<file path="src/rtl/can_frame_sequencer.sv">
// CAN bus-level scheduler: integration, idle, frame, intermission, error/overload frame launch. All bit logic advances on i_sp; outputs are registered.
// Optional statistics counters (frame/error/overload) are enabled by defining CAN_SEQ_STATS_EN.
module can_frame_sequencer #(
  parameter int IDLE_BITS  = 11,
  parameter int IMS_BITS   = 3,
  parameter int MAX_OVLD   = 2,
  parameter int OE_TIMEOUT = 63
) (
  input  logic        i_clock,
  input  logic        i_reset_n,
  input  logic        i_rx,
  input  logic        i_sp,
  input  logic        i_error,
  input  logic        i_frame_done,
  input  logic        i_ovld_req,
  input  logic        i_f_itmss,
  output logic        o_f_ovrld,
  output logic        o_oe_type,
  output logic        o_dec_en,
  output logic        o_bus_idle,
  output logic        o_sof,
  output logic        o_oe_tout,
  output logic [2:0]  o_state
`ifdef CAN_SEQ_STATS_EN
  ,
  output logic [15:0] o_frame_cnt,
  output logic [15:0] o_err_cnt,
  output logic [15:0] o_ovld_cnt
`endif
);

  typedef enum logic [2:0] {
    ST_INTEG    = 3'd0,
    ST_IDLE     = 3'd1,
    ST_FRAME    = 3'd2,
    ST_OE_START = 3'd3,
    ST_OE_WAIT  = 3'd4,
    ST_IMS      = 3'd5
  } state_t;

  localparam logic [5:0] C_IDLE_BITS  = 6'(IDLE_BITS);
  localparam logic [5:0] C_IMS_BITS   = 6'(IMS_BITS);
  localparam logic [5:0] C_MAX_OVLD   = 6'(MAX_OVLD);
  localparam logic [5:0] C_OE_TIMEOUT = 6'(OE_TIMEOUT);

  state_t     r_state, w_state_nxt;
  logic [5:0] r_cnt, w_cnt_nxt, w_cnt_inc;
  logic [5:0] r_ovld, w_ovld_nxt, w_ovld_inc;
  logic       r_oe_type, w_oe_type_nxt;
  logic       r_f_ovrld, r_dec_en, r_bus_idle, r_sof, r_oe_tout;
  logic       w_sof, w_tout;

  assign w_cnt_inc  = (r_cnt  == 6'h3F) ? r_cnt  : r_cnt  + 6'd1;
  assign w_ovld_inc = (r_ovld == 6'h3F) ? r_ovld : r_ovld + 6'd1;

  always_comb begin
    w_state_nxt   = r_state;
    w_cnt_nxt     = r_cnt;
    w_ovld_nxt    = r_ovld;
    w_oe_type_nxt = r_oe_type;
    w_sof         = 1'b0;
    w_tout        = 1'b0;
    if (i_sp) begin
      case (r_state)
        ST_INTEG: begin
          if (!i_rx) begin
            w_cnt_nxt = 6'd0;
          end else if (w_cnt_inc >= C_IDLE_BITS) begin
            w_state_nxt = ST_IDLE;
            w_cnt_nxt   = 6'd0;
          end else begin
            w_cnt_nxt = w_cnt_inc;
          end
        end
        ST_IDLE: begin
          if (!i_rx) begin
            w_state_nxt = ST_FRAME;
            w_sof       = 1'b1;
            w_ovld_nxt  = 6'd0;
          end
        end
        ST_FRAME: begin
          // ERROR takes priority over a coincident FRAME_DONE
          if (i_error) begin
            w_state_nxt   = ST_OE_START;
            w_oe_type_nxt = 1'b0;
          end else if (i_frame_done) begin
            if (i_ovld_req && (r_ovld < C_MAX_OVLD)) begin
              w_state_nxt   = ST_OE_START;
              w_oe_type_nxt = 1'b1;
            end else begin
              w_state_nxt = ST_IMS;
              w_cnt_nxt   = 6'd0;
            end
          end
        end
        ST_OE_START: begin
          w_state_nxt = ST_OE_WAIT;
          w_cnt_nxt   = 6'd0;
        end
        ST_OE_WAIT: begin
          if (!i_f_itmss) begin
            w_state_nxt = ST_IMS;
            w_cnt_nxt   = 6'd0;
            w_ovld_nxt  = r_oe_type ? w_ovld_inc : 6'd0;
          end else if (w_cnt_inc >= C_OE_TIMEOUT) begin
            w_state_nxt = ST_INTEG;
            w_cnt_nxt   = 6'd0;
            w_tout      = 1'b1;
          end else begin
            w_cnt_nxt = w_cnt_inc;
          end
        end
        ST_IMS: begin
          if (!i_rx) begin
            w_cnt_nxt = 6'd0;
            // dominant in the last intermission bit is a hard sync to a new frame
            if (w_cnt_inc >= C_IMS_BITS) begin
              w_state_nxt = ST_FRAME;
              w_sof       = 1'b1;
              w_ovld_nxt  = 6'd0;
            end else if (r_ovld < C_MAX_OVLD) begin
              w_state_nxt   = ST_OE_START;
              w_oe_type_nxt = 1'b1;
            end else begin
              w_state_nxt = ST_INTEG;
            end
          end else if (w_cnt_inc >= C_IMS_BITS) begin
            w_state_nxt = ST_IDLE;
            w_cnt_nxt   = 6'd0;
          end else begin
            w_cnt_nxt = w_cnt_inc;
          end
        end
        default: begin
          w_state_nxt = ST_INTEG;
          w_cnt_nxt   = 6'd0;
        end
      endcase
    end
  end

  always_ff @(posedge i_clock or negedge i_reset_n) begin
    if (!i_reset_n) begin
      r_state    <= ST_INTEG;
      r_cnt      <= 6'd0;
      r_ovld     <= 6'd0;
      r_oe_type  <= 1'b0;
      r_f_ovrld  <= 1'b1;
      r_dec_en   <= 1'b0;
      r_bus_idle <= 1'b0;
      r_sof      <= 1'b0;
      r_oe_tout  <= 1'b0;
    end else begin
      r_state    <= w_state_nxt;
      r_cnt      <= w_cnt_nxt;
      r_ovld     <= w_ovld_nxt;
      r_oe_type  <= w_oe_type_nxt;
      r_f_ovrld  <= (w_state_nxt != ST_OE_START);
      r_dec_en   <= (w_state_nxt == ST_FRAME);
      r_bus_idle <= (w_state_nxt == ST_IDLE);
      r_sof      <= w_sof;
      r_oe_tout  <= w_tout;
    end
  end

  assign o_state    = r_state;
  assign o_f_ovrld  = r_f_ovrld;
  assign o_oe_type  = r_oe_type;
  assign o_dec_en   = r_dec_en;
  assign o_bus_idle = r_bus_idle;
  assign o_sof      = r_sof;
  assign o_oe_tout  = r_oe_tout;

`ifdef CAN_SEQ_STATS_EN
  logic        w_launch;
  logic [15:0] r_frame_cnt, r_err_cnt, r_ovld_cnt;

  assign w_launch = (w_state_nxt == ST_OE_START) && (r_state != ST_OE_START);

  always_ff @(posedge i_clock or negedge i_reset_n) begin
    if (!i_reset_n) begin
      r_frame_cnt <= 16'd0;
      r_err_cnt   <= 16'd0;
      r_ovld_cnt  <= 16'd0;
    end else begin
      if (w_sof)                      r_frame_cnt <= r_frame_cnt + 16'd1;
      if (w_launch && !w_oe_type_nxt) r_err_cnt   <= r_err_cnt + 16'd1;
      if (w_launch && w_oe_type_nxt)  r_ovld_cnt  <= r_ovld_cnt + 16'd1;
    end
  end

  assign o_frame_cnt = r_frame_cnt;
  assign o_err_cnt   = r_err_cnt;
  assign o_ovld_cnt  = r_ovld_cnt;
`endif

endmodule

</file>
<file path="config.mk">
export PLATFORM = asap7
export DESIGN_NAME = can_frame_sequencer
export DESIGN_NICKNAME = d
export VERILOG_FILES = /design/src/rtl/can_frame_sequencer.sv
export SDC_FILE = /design/constraint.sdc
export NUM_CORES = 1
export LEC_CHECK = 0
export BUFFER_PORTS_ARGS = -buffer_cell BUFx2_ASAP7_75t_R
export CAP_MARGIN = 20
export CORE_UTILIZATION = 50
export CORNER = BC
export DETAILED_ROUTE_END_ITERATION = 7
export HOLD_SLACK_MARGIN = 15.0
export PLACE_DENSITY_LB_ADDON = 0.05
export SETUP_SLACK_MARGIN = 20.0
export SKIP_CTS_REPAIR_TIMING = 1
export SYNTH_ARGS = -nofsm -noshare
export SYNTH_HDL_FRONTEND = slang
export SYNTH_SLANG_ARGS = --single-unit
</file>
<file path="constraint.sdc">
# times in ps, capacitances in fF
create_clock -name i_clock -period 220 [get_ports i_clock]
set_input_delay 11 -clock i_clock [delete_from_list [all_inputs] [get_ports i_clock]]
set_output_delay 11 -clock i_clock [all_outputs]
set_load 2 [all_outputs]
</file>
=== Word-level counts from Yosys, hierarchy flattened ===
Index checks and enable logic that the tools add are counted.

* Register bits: 21
* Bits of input ports: 8
* Output and inout port bits: 9
* Word-level logic and storage cells: 93

* Add/subtract/negate cells: 2
* $lt $le $gt $ge: 4
* Equal/unequal tests: 22
* Multiplexer cells: 48
* Bitwise operators: 1
* Reductions and logical operators: 7

{| class="wikitable"
|+ Operators by type and width
! operator !! count
|-
| 6-bit 2-to-1 mux || 16
|-
| 3-bit 2-to-1 mux || 11
|-
| 6-bit one-hot mux with 5 select lines || 1
|-
| 2-bit inequality test (second input constant) || 9
|-
| 3-bit one-hot mux with 6 select lines || 1
|-
| 6-bit one-hot mux with 3 select lines || 1
|-
| 1-bit 2-to-1 mux || 14
|-
| 7-bit AND reduction || 2
|-
| 6-bit by 1-bit adder with 6-bit output (second input constant) || 2
|-
| 6-bit equality test (second input constant) || 2
|-
| 3-bit by 2-bit equality test with 1-bit output (second input constant) || 3
|-
| 3-bit inequality test (second input constant) || 3
|-
| 3-bit by 1-bit equality test with 1-bit output (second input constant) || 2
|-
| 3-bit equality test (second input constant) || 2
|-
| 6-bit by 2-bit >= comparator with 1-bit output (second input constant) || 1
|-
| 6-bit by 4-bit >= comparator with 1-bit output (second input constant) || 1
|-
| 6-bit >= comparator (second input constant) || 1
|-
| 6-bit by 2-bit less-than comparator with 1-bit output (second input constant) || 1
|-
| 5-bit AND reduction || 1
|-
| 2-bit 2-to-1 mux || 2
|-
| 1-bit one-hot mux with 2 select lines || 2
|-
| 3-bit logical NOT || 1
|-
| 3-bit by 2-bit inequality test with 1-bit output (second input constant) || 1
|-
| 3-bit nonzero test || 1
|-
| other kinds (3) || 3
|}

=== Longest topological paths before layout ===
* Depth in word-level cells: 8
* Depth in mapped cells: 7
* Gate-level depth less buffers: 6

=== Least setup slack after synthesis ===
OpenSTA, ideal clock, no wires.

* Path kind: reg2reg
* From: register r_ovld[1]
* To: register r_cnt[0]
* Setup time: 5.2 ps
* Arrival time: 196.1 ps
* Data required time: 214.8 ps
* Setup slack: 18.7 ps
* Cell stages (with the launch flop): 6
* Buffers on the path: 0
* Period minus slack after synthesis: 201.3 ps
* Cell sequence: DFFASRHQNx1 -> AND5x2 -> AND5x2 -> AOI211x1 -> OA211x2 -> AO21x2

* Longest elaborated chain between the ends: 4

{| class="wikitable"
|+ RTL lines
! item !! line !! text
|-
| start, declared || 48 || <nowiki>logic [5:0] r_ovld, w_ovld_nxt, w_ovld_inc;</nowiki>
|-
| start signal, assigned || 157 || <nowiki>r_ovld <= w_ovld_nxt;</nowiki>
|-
| 6-bit by 2-bit less-than comparator with 1-bit output || 88 || <nowiki>if (i_ovld_req && (r_ovld < C_MAX_OVLD)) begin</nowiki>
|-
| 1-bit logical AND || 88 ||
|-
| 2-bit inequality test (no line) || -- ||
|-
| 5-bit AND reduction (no line) || -- ||
|-
| end signal, assigned || 156 || <nowiki>r_cnt <= w_cnt_nxt;</nowiki>
|-
| end, declared || 47 || <nowiki>logic [5:0] r_cnt, w_cnt_nxt, w_cnt_inc;</nowiki>
|}

No other way between the ends.
A chain may end at the register's enable or synchronous reset.

=== Final worst setup path ===
* From: register r_state[2], in the netlist o_state[2]
* To: register r_ovld[2]

* Longest elaborated chain between the ends: 3
* Elaborated cells between the ends (all ways): 11
* Those cells by class: eq/ne: 8; mux: 1; reduce/logical: 2

{| class="wikitable"
|+ RTL lines
! item !! line !! text
|-
| start, declared || 46 || <nowiki>state_t r_state, w_state_nxt;</nowiki>
|-
| start signal, assigned || 155 || <nowiki>r_state <= w_state_nxt;</nowiki>
|-
| 3-bit equality test / 3-bit by 1-bit equality test with 1-bit output (equally long branches) || 64 || <nowiki>case (r_state)</nowiki>
|-
| 3-bit inequality test (no line), or another cell as far along || -- ||
|-
| 7-bit AND reduction (no line) || -- ||
|}

Parallel ways exist; a longest one is shown, timed or not.

==> results.txt <==
First-pass GRT wire length: 721 um
Mean routed wirelength per cell: 1.71 um
Slowest CP cell: DFFASRHQNx1
Post-synth top flop: DFFASRHQNx1
Max VDD drop: 0.00527 V
Outcome: complete, no violations
Inserted Diodes: 0
Post-DP HPWL: 346 um
Final Wtd Congestion: 0.513
Clock power frac: 10.0%
Worst path bufs/invs: 1
Fin. max-slew vios: 0
Leak: 15.3 nW
M4 wire len: 52 um
Final period utilization: 89.7%
Max frequency: 5070 MHz
Register cell area after layout: 7.96 um2
Layout cell share with drive strength beyond 1: 42.4%
Synthesized instance count: 163
Vias per cell: 6.57
Max-slew headroom: 77.9%
Adder-cell share of the synthesized area: 0%
Worst reg2reg endpoint: r_ovld[2]
Number of global-route vias before repair: 1540
Seq/Total Area, Yosys: 35.0%
Die area: 76.4 um2
Synth cell count leaders: 23 x INVx1, 21 x DFFASRHQNx1, 10 x NOR2x1, 10 x OR3x1, 9 x NAND2x1
Complex-gate fraction of the synthesized area: 25.8%
Area leader, netlist: DFFASRHQNx1
Flop pwr share: 26.6%
Initial Util: 52.4%
PD cells: 23400 nW/um2
Die Width: 8.74 um
RSZ-0062 raised after global routing: false
CP top delay family: simple AND/OR/NAND/NOR gates
Simple logic cell fraction of the synthesized area: 29.0%
Row count: 24
Vias: 1821
Switching Share: 44.1%
Gr usage total: 7.32%
Post-route DRC violation count: 0
Kind of critical path: register to register
Startpoint types: register
Post-synth ARST share: 100%
TritonRoute pass-1 iters: 4
Crit. End Element: register
Root Driver: BUFx2
Hold Vio Cnt, Final: 0
Largest net degree at the start of global routing: 22
FILL cells: 238
Number of buffers created by CTS: 3
Max Root-Sink Buffers: 2
CP max FO: 11
H-tree depth: 1
Crit-path max cell delay: 52 ps
Area occupied by multi-input gates: 12.7 um2
Final number of setup-violating endpoints: 0
Reg2Reg Depth: 5
CP arrival: 218 ps
Core area: 43.4 um2
CTS clk-pin slew, worst paths: 26 ps
Port bufs: 16
Worst reg2reg path startpoint: o_state[2]
CP Cell Sequence: BUFx4f, OR3x1, OR4x1, OA211x2, OAI22x1
R2R Setup Slk: 23 ps
Yosys top cell area share: 35.0%
Ports: 17
Worst-Margin Slew: 70.7 ps
Xor/xnor share of the synthesized area: 0%
Synth cell types: 42
Ys Warns: 1
CTS tree: done
Maxcap violations: 0
Die H: 8.74 um
Dpl cells: 249
Finished Layout Cells: 277
Clk_skew: 3.32 ps
TritonCTS Sinks: 21
#FFs+latches synth: 21
Critical Path RT: 241 ps
Gr ovfl total: 0
Syn Area/Cell: 0.139 um2
Setup TNS: 0 ps
Clock Latency Late Sink: 35 ps
Area Growth Syn to Fin: 26.9%
NetSw: 0.298 mW
M3 WL: 228 um
Initial drt markers: 44
Synthesized area: 22.7 um2
Layout Nets: 238
Top cells by area, synth: DFFASRHQNx1 35%, AND5x2 5.1%, INVx1 4.4%
Min-delay worst type: primary input to asynchronous set/reset pin
Routed M2 length: 187 um
Comb power frac: 63.5%
Final min period: 197 ps
Internal: 0.377 mW
Most frequent cell after synthesis: INVx1
Final ANT Viol Nets: 0
Largest family of logic cells by synthesized area: simple AND/OR/NAND/NOR gates
Wirelength, routed: 474 um
-- worst max path at each step --
stage,depth (start not counted),start,slack (ps),end
floorplan,5,r_ovld[1],22,r_cnt[0]
global placement,4,r_cnt[2],13,r_ovld[2]
detailed placement,4,r_cnt[2],6,r_ovld[2]
CTS,4,r_cnt[2],0.9,r_ovld[2]
global route,7,r_cnt[5],20,o_f_ovrld
finish,5,o_state[2],23,r_ovld[2]
-- state kept, by name, summed over array words and instances, names as in the netlist --
register	cells
o_dec_en	1
o_oe_tout	1
o_bus_idle	1
o_sof	1
o_state	3
o_f_ovrld	1
o_oe_type	1
r_ovld	6
r_cnt	6
-- worst register-to-register path, delay by kind of cell, from the launching register on --
kind            cells  stage delay, ps
buf+inv             1              24
flops               1              52
simple gates        2              63
compound gates      2              45
-- placed cells by master, fill, tap and decap left out, types with 3 or more instances in the layout --
cell | netlist | routed
OR4x1 | 6 | 6
BUFx2 | 1 | 29
INVx2 | 3 | 3
OA21x2 | 7 | 7
BUFx6f | 3 | 3
OR2x2 | 3 | 3
OAI21x1 | 5 | 5
AO21x1 | 7 | 7
NOR2x1 | 10 | 9
TIEHIx1 | 1 | 21
INVx1 | 23 | 23
DFFASRHQNx1 | 21 | 21
AND5x2 | 4 | 5
OA211x2 | 6 | 6
NAND2x1 | 9 | 9
AOI21x1 | 3 | 3
BUFx3 | 3 | 21
OR3x1 | 10 | 9
AND3x1 | 4 | 4
-- stage by stage --
step | utilization, % | hold slack, ps | power [mW] | area, um2 | setup WS (ps)
floorplan | - | -14.8 | 0.498 | 23.6 | 22.0
global placement | 60.3 | 21.4 | 0.549 | 26.2 | 12.5
detailed placement | 60.3 | 22.1 | 0.554 | 26.2 | 6.44
CTS | 61.0 | -18.6 | 0.620 | 26.4 | 0.902
global route | 66.5 | 14.6 | 0.697 | 28.8 | 19.9
finish | 66.5 | 13.9 | 0.674 | 28.8 | 22.7
-- power by group through the flow --
stage          logic [mW]  registers, mW  clock network [mW]
3_3_place_gp        0.357          0.192                   0
2_1_floorplan       0.314          0.184                   0
5_1_grt             0.443          0.181              0.0725
3_5_place_dp        0.360          0.193                   0
4_1_cts             0.361          0.190              0.0689
6_report            0.428          0.179              0.0673
-- metal layers --
| metal | GRT usage [%] | vias to the layer above | share of wire [%] |
|---|---|---|---|
| M7 | 0 | - | 0 |
| M6 | 0 | 0 | 0 |
| M5 | 1.52 | 0 | 1.3 |
| M4 | 2.20 | 8 | 11 |
| M3 | 13.6 | 109 | 48 |
| M2 | 18.5 | 1002 | 39 |
| M1 | - | 702 | - |
-- area by class of cell --
class                           count  area share (%)
Inverter                           27            4.60
Sequential cell                    21            27.6
Clock buffer                        4            1.01
Tie cell                           21            3.19
Timing Repair Buffer               50            14.6
Multi-Input combinational cell    106            44.1
Tap cell                           48            4.85
-- logic make-up (layout without fill, tap and decap cells) --
logic type	count (synthesis)	after routing
flip-flops	21	21
other	1	21
buffers and inverters	35	81
AO/OA/AOI/OAI	46	46
AND/OR/NAND/NOR	60	60
Power figures use the tool's default switching activity.
